--- config.mk ---
export PLATFORM = ihp-sg13g2
export DESIGN_NAME = clause_sr_sched
export DESIGN_NICKNAME = d
export VERILOG_FILES = /design/src/rtl/clause_sr_sched.sv
export SDC_FILE = /design/constraint.sdc
export NUM_CORES = 1
export LEC_CHECK = 0
export BUFFER_PORTS_ARGS = -buffer_cell sg13g2_buf_2
export CORE_AREA = 22 22 85 88
export DETAILED_ROUTE_END_ITERATION = 10
export DIE_AREA = 0 0 107 110
export PLACE_DENSITY_LB_ADDON = 0.05
export SLEW_MARGIN = 15
export SYNTH_ARGS = -nofsm -noshare
export SYNTH_HDL_FRONTEND = slang
export SYNTH_SLANG_ARGS = --single-unit
--- constraint.sdc ---
create_clock -name clk -period 0.8 [get_ports clk]
set_input_delay 0.04 -clock clk [delete_from_list [all_inputs] [get_ports clk]]
set_output_delay 0.04 -clock clk [all_outputs]
set_load 0.005 [all_outputs]
--- src/rtl/clause_sr_sched.sv ---
// Arbitrates one clause shift register between a serial loader (write) and a
// non-destructive serial evaluator (read by rotation); owns shift-enable and sin.
`timescale 1ns/1ps
module clause_sr_sched #(
  parameter int N  = 8,
  parameter int CW = $clog2(N)
) (
  input  logic clk,
  input  logic reset_n,
  input  logic wr_req,
  input  logic wr_valid,
  input  logic wr_bit,
  output logic wr_ready,
  output logic wr_gnt,
  input  logic rd_req,
  output logic rd_gnt,
  output logic rd_valid,
  output logic rd_bit,
  output logic busy,
  output logic done,
  output logic sr_load,
  output logic sr_sin,
  input  logic sr_sout
);

  localparam logic [1:0] S_IDLE  = 2'd0;
  localparam logic [1:0] S_WRITE = 2'd1;
  localparam logic [1:0] S_READ  = 2'd2;
  localparam logic [1:0] S_DONE  = 2'd3;

  localparam logic [CW-1:0] LAST = CW'(N - 1);

  logic [1:0]    state, state_nxt;
  logic [CW-1:0] cnt;
  logic          last_rd;  // 1: read was served last, so write wins a tie
  logic          cur_rd;   // op currently being served is a read
  logic          in_wr, in_rd, step;

  assign in_wr = (state == S_WRITE);
  assign in_rd = (state == S_READ);
  assign step  = (in_wr && wr_valid) || in_rd;

  always_comb begin
    state_nxt = state;
    case (state)
      S_IDLE: begin
        if (wr_req && (!rd_req || last_rd)) state_nxt = S_WRITE;
        else if (rd_req)                    state_nxt = S_READ;
      end
      S_WRITE: if (wr_valid && cnt == LAST) state_nxt = S_DONE;
      S_READ:  if (cnt == LAST)             state_nxt = S_DONE;
      default: state_nxt = S_IDLE;
    endcase
  end

  always_ff @(posedge clk or negedge reset_n) begin
    if (!reset_n) begin
      state   <= S_IDLE;
      cnt     <= '0;
      last_rd <= 1'b1;
      cur_rd  <= 1'b0;
    end else begin
      state <= state_nxt;
      if (state_nxt == S_DONE) cnt <= '0;
      else if (step)           cnt <= cnt + CW'(1);
      if (state == S_IDLE)     cur_rd  <= (state_nxt == S_READ);
      if (state == S_DONE)     last_rd <= cur_rd;
    end
  end

  // Grants and busy decode straight from the state register, so they rise on
  // the edge that leaves IDLE and fall on the edge that enters DONE.
  assign wr_gnt   = in_wr;
  assign rd_gnt   = in_rd;
  assign busy     = in_wr | in_rd;
  assign done     = (state == S_DONE);
  assign wr_ready = in_wr;
  assign sr_load  = step;
  assign sr_sin   = in_wr ? wr_bit : (in_rd ? sr_sout : 1'b0);
  assign rd_valid = in_rd;
  assign rd_bit   = in_rd & sr_sout;

endmodule

==> results of run 1 <==
==> per-layer routing <==
layer	vias to the layer above	track usage	part of all wire
Metal4	0	0	0
Metal5	-	0	0
Metal1	186	-	-
Metal2	136	0.0380	0.43
Metal3	0	0.0395	0.57
==> power groups by stage <==
stage          Clock, mW  Sequential [mW]  Combinational (mW)
4_1_cts            0.171            0.831               0.648
3_5_place_dp           0            0.825               0.611
5_1_grt            0.194            0.847               0.741
6_report           0.164            0.829               0.653
2_1_floorplan          0            0.810               0.333
3_3_place_gp           0            0.829               0.628
==> worst paths after layout <==
check | start | end | slack [ps]
worst max-delay path | state[0] | busy | 20
worst min-delay path | rd_req | cur_rd | 100
worst max register to register | state[1] | cnt[2] | 40
worst min register to register | cur_rd | last_rd | 280
max in group asynchronous | reset_n | last_rd | 640
min in group asynchronous | reset_n | cnt[1] | 140
==> worst max-delay path, stage by stage (launching register included) <==
cell      delay, ps
dfrbpq_2        210
nand2b_2        100
inv_2            30
buf_1            70
or2_1           100
buf_2            80
==> sequential cells by signal, indices dropped and copies added (netlist names) <==
name / count
cnt: 3
cur_rd: 1
last_rd: 1
state: 2
==> cells by family after synthesis <==
group / after synthesis / synth area share
buf+inv: 6 / 0.0585
simple gates: 15 / 0.206
flops: 7 / 0.527
compound gates: 9 / 0.142
xor+xnor: 3 / 0.0669
==> cell usage after synthesis (all sizes together) <==
| library cell | n |
|---|---|
| a21o | 2 |
| a21oi | 3 |
| a22oi | 2 |
| and2 | 2 |
| buf | 2 |
| dfrbpq | 7 |
| inv | 4 |
| nand2 | 3 |
| nand2b | 1 |
| nand3b | 1 |
| nand4 | 2 |
| nor2 | 3 |
| nor2b | 1 |
| o21ai | 2 |
| or2 | 2 |
| xnor2 | 1 |
| xor2 | 2 |
==> placed cells by master, fill, tap and decap left out, types with 2 or more instances in the layout <==
master	count
a21o_1	2
a21oi_1	3
a22oi_1	2
and2_1	2
buf_1	7
buf_2	18
dfrbpq_1	5
dfrbpq_2	2
inv_1	4
nand2_1	2
nand4_1	2
nor2_1	2
o21ai_1	2
xor2_1	2
==> area by class of cell <==
| cell class | count | area [um2] |
|---|---|---|
| fill | 305 | 3170 |
| sequential | 7 | 347 |
| multi-input combinational | 27 | 283 |
| timing repair buffer | 22 | 187 |
| clock buffer | 3 | 27.2 |
| inverter | 4 | 23.6 |
| clock inverter | 1 | 5.44 |
==> through the flow <==
stage                util  std cells  worst slack, ps  cell area [um2]
CTS                 0.212         63            -1.26              856
global placement    0.197         56             77.4              795
finish              0.216         64             24.8              873
floorplan               -         40              121              651
detailed placement  0.197         56             73.4              795
global route        0.216         64            -31.3              873
==> repair_timing <==
| item | CTS | global route |
|---|---|---|
| endpoints found under the setup margin | 3 | 4 |
| endpoints found under the hold margin | 0 | 0 |
| hold buffers | 0 | 0 |
| pin swaps | 0 | 1 |
| gates resized for setup | 3 | 2 |
| setup buffers | 3 | 1 |
==> metrics.yaml, run 1 <==
logic_synthesis:
  synth_warnings: 1
  synthCells: 40
  synth_seq_cells: 7
  synthTopCellsByArea: "dfrbpq_1 53%, xor2_1 4.5%, a21oi_1 4.2%, a21o_1 3.9%, nand2_1 3.3%"
  syn_nets: 47
  syn_area_um2: 651
  synth_top_area_frac: 0.527
  yosysSeqAreaShare: 0.527
  synth_top_area_cell: "dfrbpq_1"
  synth_area_per_cell_um2: 16.3
  synthDistinctLibCells: 19
layout:
  drive_above_1_share: 0.391
  num_antenna_cells: 0
  nets: 72
  area_growth_pct: 34.0
grt:
  grt.overflow.total: 0
  antenna_found_initial: 0
  first_global_vias: 354
  grt_pass1_wl_um: 2260
  grt_usage: 0.0195
  grt_max_degree: 8
hold_path:
  hold_depth: 3
  hp-class: "primary input to register"
clock_network:
  cts_buffer_depth: 2
  cts_root_buf: "buf_2"
  cts_tree: "done"
  cts.clk_slew.worst_paths_ps: 50
  clock_sinks: 7
  cts_inserted_buffers: 3
  htreeDepth: 1
  clk_latency_ps: 150
setup_path:
  crit_type: "register to output pin"
  reg2regPathDepth: 3
  worst_ep_required_time_ps: 760
  crit_path_end_kind: "output pin"
  crit_arrival_ps: 740
  crit_path_max_fanout: 4
  cp-start-kind: "register"
sta:
  finalHoldViolCount: 0
  worstMarginPinSlew_ps: 164
  relSlewSlack: 0.935
  drv_fanout: 0
  finalCriticalPeriod_ps: 775
  final.setup.tns_ps: 0
  post-route-period-util: 0.969
  hold-worst-slack_ps: 99.4
  finalMaxSlewViolations: 0
  rsz0062_at_grt: "yes"
  setup_violations: 0
  clock_skew_ps: 1.34
  fmax_mhz: 1290
die:
  die-height_um: 110
  rows: 17
  taps: 0
  die_x_um: 107
  start_util: 0.161
  die_area_mm2: 0.0118
  core_area_mm2: 0.00404
  ios: 16
route:
  vias: 322
  finalWirelength_um: 1530
  ant_nets: 0
  via_per_inst: 5.03
  firstDrtPassIters: 3
  route.detailed.drc: 0
  metal2Wirelength_um: 653
  wl_metal4_um: 0
  drt-wirelength-per-cell_um: 24.0
  drt-initial-drc-count: 21
  routed-wl-metal3_um: 879
power_and_ir_drop:
  p_comb_frac: 0.397
  ir_drop_mv: 10.8
  power_switching_share: 0.294
  power_mw: 1.65
  intPower_mw: 1.16
  power.leakage_nw: 199
  clock_power_share: 0.100
  switching_power_uw: 485
  seqPwrFrac: 0.504
  powerDensity_mw_per_mm2: 1890
placement:
  routabilityCongestion: 0.521
  hpwl_um: 1280
  port_buffers: 15
status:
  status: "finished clean"
run:
  drv_cap: 0
(Power assumes the default switching activity.)
==> run 2: changes to the inputs <==
- CTS_BUF_LIST: unset -> sg13g2_buf_4
==> run 2 against run 1 <==
Die area unchanged. Clock power is 40% higher. Register-to-register slack barely moved. Total power up 4.1%. Count of clock-buffer cells in the layout is the same. Critical path type unchanged. Critical endpoint unchanged. Largest power group unchanged.
==> metrics.yaml, run 2 (synthesized netlist as in run 1, its figures left out) <==
layout:
  regMostFlops: "cnt"
  fin_area_um2: 889  # +1.9%
  fillers: 303  # -0.66%
  final_common_cell: "buf_2"
  nets: 72  # unchanged
  area_growth_pct: 36.5
  final_cell_mix: "15 x buf_2, 7 x buf_1, 5 x dfrbpq_1"
  largest_register_ffs: 3  # unchanged
  utilization: 0.220  # +0.00404
  num_antenna_cells: 0  # unchanged
  instances_no_fill: 64  # unchanged
  drive_above_1_share: 0.391  # unchanged
  top_regs: "cnt: 3 flops, state: 2 flops"
sta:
  fmax_mhz: 1280  # -0.53%
  relSlewSlack: 0.935  # about the same
  rsz0062_at_grt: "yes"
  clock_skew_ps: 0.309  # -1.03 ps
  setup_violations: 0  # unchanged
  setup_ws_ps: 20.7  # -4.14 ps
  finalCriticalPeriod_ps: 779  # +4.14 ps
  finalHoldViolCount: 0  # unchanged
  worstMarginPinSlew_ps: 164  # -0.0298 ps
  hold-worst-slack_ps: 95.3  # -4.11 ps
  finalMaxSlewViolations: 0  # unchanged
  final.setup.tns_ps: 0  # unchanged
  post-route-period-util: 0.974  # +0.00518
  drv_fanout: 0  # unchanged
power_and_ir_drop:
  power_switching_share: 0.285  # -0.00988
  clock_power_share: 0.134  # +0.034
  ir_drop_mv: 6.56  # -39%
  intPower_mw: 1.23  # +5.6%
  power.leakage_nw: 198  # -0.36%
  powerDensity_mw_per_mm2: 1930  # +2.2%
  p_comb_frac: 0.382  # -0.015
  switching_power_uw: 488  # +0.63%
  seqPwrFrac: 0.484  # -0.020
  power_mw: 1.71  # +4.1%
die:
  taps: 0  # unchanged
  die_x_um: 107  # unchanged
  die_area_mm2: 0.0118  # unchanged
  ios: 16  # unchanged
  die-height_um: 110  # unchanged
  core_area_mm2: 0.00404  # unchanged
  rows: 17  # unchanged
  start_util: 0.161  # unchanged
placement:
  pre_cts_ws_ps: 73.4  # unchanged
  port_buffers: 15  # unchanged
  dpl-instance-area_um2: 795  # unchanged
  hpwl_um: 1280  # unchanged
  place_inst: 56  # unchanged
  routabilityCongestion: 0.521  # unchanged
route:
  ant_nets: 0  # unchanged
  route.detailed.drc: 0  # unchanged
  metal2Wirelength_um: 651  # -0.31%
  vias: 323  # +0.31%
  wl_metal4_um: 0  # unchanged
  routed-wl-metal3_um: 880  # +0.11%
  via_per_inst: 5.05  # +0.31%
  drt-wirelength-per-cell_um: 23.9  # about the same
  drt-initial-drc-count: 20  # -4.8%
  finalWirelength_um: 1530  # about the same
  firstDrtPassIters: 3  # unchanged
clock_network:
  clock_sinks: 7  # unchanged
  htreeDepth: 1  # unchanged
  cts_inserted_buffers: 3  # unchanged
  cts_root_buf: "buf_4"
  cts_buffer_depth: 2  # unchanged
  cts.clk_slew.worst_paths_ps: 30  # -20 ps
  cts_tree: "done"
  hold_buffers: 0  # unchanged
  clk_latency_ps: 160  # about the same
grt:
  grt.overflow.total: 0  # unchanged
  grt_max_degree: 8  # unchanged
  grt_usage: 0.0197  # +0.000180
  grt_pass1_wl_um: 2300  # +1.6%
  antenna_found_initial: 0  # unchanged
  first_global_vias: 355  # +0.28%
setup_path:
  crit_arrival_ps: 740  # about the same
  r2r-end: "cnt[2]"
  crit_path_end_kind: "output pin"
  crit_type: "register to output pin"
  crit_path_max_fanout: 4  # unchanged
  worst_ep_required_time_ps: 760  # about the same
  reg2reg_from: "state[1]"
  reg2reg_slack_ps: 40  # about the same
  cp-start-kind: "register"
  reg2regPathDepth: 3  # unchanged
run:
  drv_cap: 0  # unchanged
hold_path:
  hold_end: "cur_rd"
  hold_depth: 3  # unchanged
  worstHoldStart: "rd_req"
  hp-class: "primary input to register"
status:
  status: "finished clean"
[run 2: changes by cell type in the layout (fill, tap and decap cells not counted)]
cell	before	now
buf_4	0	3
buf_2	18	15
[run 2: critical path, cell delays in order (launching register included)]
cell and delay, ps:
dfrbpq_2 200, nand2b_2 100, inv_2 30, buf_1 70, or2_1 100, buf_2 80
[run 2: timing repair]
item / CTS / global route
setup buffers: 3 / 1
pin swaps: 1 / 0
setup endpoints to repair: 3 / 4
resized for setup: 3 / 2
[run 2: worst max-delay path by stage]
| stage | cells past startpoint | to | startpoint |
|---|---|---|---|
| after detailed placement | 3 | cnt[1] | state[1] |
| after floorplan | 3 | cnt[1] | state[1] |
| after CTS | 4 | sr_load | state[0] |
| after global placement | 4 | state[1] | state[1] |
| after global routing | 5 | sr_sin | state[0] |
| final | 5 | busy | state[0] |
[run 2: layer usage]
metal,share of wire,global-route usage
Metal5,0,0
Metal4,0,0
Metal3,0.57,0.0398
Metal2,0.42,0.0384
[run 2: power by group through the flow]
stage / sequential, mW / combinational, mW / clock [mW]
after floorplan: 0.810 / 0.333 / 0
after global placement: 0.829 / 0.628 / 0
after detailed placement: 0.825 / 0.611 / 0
after CTS: 0.832 / 0.648 / 0.238
after global routing: 0.851 / 0.741 / 0.260
final: 0.830 / 0.655 / 0.229
[run 2: layout make-up]
type / count / area [um2] / share of cell area
flip-flops and latches: 7 / 347 / 0.390
inverters: 4 / 23.6 / 0.0265
clock buffers: 3 / 43.5 / 0.0490
multi-input cells: 27 / 283 / 0.318
clock inverters: 1 / 5.44 / 0.00612
repair buffers: 22 / 187 / 0.210
==> run 3: changes to the inputs <==
- SETUP_SLACK_MARGIN: unset -> 0.5
==> run 3 against run 2 <==
Die area is the same. Combinational power up 13%. Non-clock buffer count increased by 4. Clock skew is essentially flat. Global-route usage increased by 0.063 points. Total power is 4.5% higher. Flip-flop and latch count is the same. Worst setup slack worse by 4.6 ps. Fmax shrank 0.59%. Count of clock-buffer cells in the layout is the same. Sequential power hardly changed.
==> metrics.yaml, run 3 (synthesized netlist as in run 1, its figures left out) <==
grt:
  grt.overflow.total: 0  # unchanged
  top_usage_layer: "Metal2"
  metal4_usage: 0  # unchanged
  grt_max_degree: 8  # unchanged
  first_global_vias: 359  # +1.1%
  globalRoutemetal3Util: 0.0334  # -0.00637
  antenna_found_initial: 0  # unchanged
  metal2_usage: 0.0494  # +0.0110
  grt_usage: 0.0203  # +0.000629
  grt_pass1_wl_um: 2330  # +1.6%
sta:
  clock_skew_ps: 0.657  # +0.347 ps
  finalCriticalPeriod_ps: 784  # +4.65 ps
  worstMarginPinSlew_ps: 164  # -0.479 ps
  finalMaxSlewViolations: 0  # unchanged
  setup_violations: 0  # unchanged
  drv_fanout: 0  # unchanged
  setup_ws_ps: 16.0  # -4.65 ps
  fmax_mhz: 1280  # -0.59%
  post-route-period-util: 0.980  # +0.00581
  finalHoldViolCount: 0  # unchanged
  rsz0062_at_grt: "yes"
  relSlewSlack: 0.935  # about the same
setup_path:
  r2r-end: "cnt[0]"
  crit_path_end_kind: "output pin"
  reg2reg_from: "state[0]"
  crit_path_max_fanout: 4  # unchanged
  reg2regPathDepth: 5  # +2
  crit_arrival_ps: 740  # about the same
  reg2reg_slack_ps: 30  # about the same
  crit_end: "sr_sin"
  cp-start-kind: "register"
  worst_ep_required_time_ps: 760  # about the same
  crit_start: "state[0]"
  crit_type: "register to output pin"
die:
  die_x_um: 107  # unchanged
  start_util: 0.161  # unchanged
  ios: 16  # unchanged
  die_area_mm2: 0.0118  # unchanged
  taps: 0  # unchanged
  rows: 17  # unchanged
  die-height_um: 110  # unchanged
  core_area_mm2: 0.00404  # unchanged
layout:
  nets: 76  # +5.6%
  area_growth_pct: 42.9
  final_common_cell: "buf_2"
  regMostFlops: "cnt"
  top_regs: "cnt: 3 flops, state: 2 flops"
  drive_above_1_share: 0.456  # +0.0653
  final_cell_mix: "18 x buf_2, 8 x buf_1, 4 x dfrbpq_1"
  num_antenna_cells: 0  # unchanged
  largest_register_ffs: 3  # unchanged
clock_network:
  cts_tree: "done"
  cts_root_buf: "buf_4"
  clk_latency_ps: 160  # about the same
  htreeDepth: 1  # unchanged
  cts_inserted_buffers: 3  # unchanged
  clock_sinks: 7  # unchanged
  cts_buffer_depth: 2  # unchanged
  cts.clk_slew.worst_paths_ps: 30  # about the same
  hold_buffers: 0  # unchanged
route:
  vias: 356  # +10%
  route.detailed.drc: 0  # unchanged
  drt-initial-drc-count: 22  # +10%
  finalWirelength_um: 1530  # unchanged
  firstDrtPassIters: 2  # -1
  ant_nets: 0  # unchanged
  via_per_inst: 5.24  # +3.7%
  drt-wirelength-per-cell_um: 22.5  # -5.9%
power_and_ir_drop:
  power_mw: 1.79  # +4.5%
  powerDensity_mw_per_mm2: 1920  # -0.16%
  ir_drop_mv: 14.4  # +120%
  power.leakage_nw: 196  # -1.1%
status:
  status: "finished clean"
placement:
  routabilityCongestion: 0.481  # -7.5%
  port_buffers: 15  # unchanged
  hpwl_um: 1210  # -5.8%
  pre_cts_ws_ps: 95.8  # +22.4 ps
run:
  drv_cap: 0  # unchanged
hold_path:
  hp-class: "primary input to async pin"
run 3: worst max-delay path, stage by stage, from the launching register on:
cell	delay [ps]
dfrbpq_2	190
nand2b_1	110
inv_2	40
and2_1	90
a21o_1	70
buf_2	80
run 3: repair_timing:
item,in CTS,in global routing
pin swaps,5,3
gates resized for setup,6,3
setup endpoints to repair,16,16
cloned,0,0
setup buffers,8,2
run 3: layout make-up:
type                       instances  area (um2)
sequential                         7         348
inverter                           4        25.4
fill                             304        3110
clock buffer                       3        43.5
timing repair buffer              26         221
clock inverter                     1        5.44
multi-input combinational         27         287
run 3: how the worst min path moves through the flow:
| stage | end | slack [ps] | depth (start not counted) |
|---|---|---|---|
| 2_1_floorplan | cnt[0] | 140 | 0 |
| 3_3_place_gp | last_rd | 270 | 1 |
| 3_5_place_dp | last_rd | 260 | 1 |
| 4_1_cts | cnt[0] | 120 | 1 |
| 5_1_grt | cnt[0] | 130 | 1 |
| 6_report | cnt[1] | 120 | 1 |
run 3: per-stage QoR:
step | hold WS, ps | instances | setup TNS, ps | instance area [um2] | util
6_report | 120 | 68 | 0 | 931 | 0.230
5_1_grt | 129 | 68 | -139 | 931 | 0.230
4_1_cts | 117 | 66 | 0 | 907 | 0.225
3_5_place_dp | 262 | 54 | 0 | 784 | 0.194
3_3_place_gp | 270 | 54 | 0 | 784 | 0.194
2_1_floorplan | 137 | 40 | 0 | 655 | -
run 3: power breakdown:
part	internal (mW)	switching (mW)
clock	0.141	0.0813
sequential	0.736	0.0941
combinational	0.403	0.336
total	1.28	0.512
run 3: routing by layer:
metal / routed length, um / vias up
Metal2: 867 / 162
Metal1: - / 194
Metal3: 665 / 0
Metal5: 0 / -
Metal4: 0 / 0
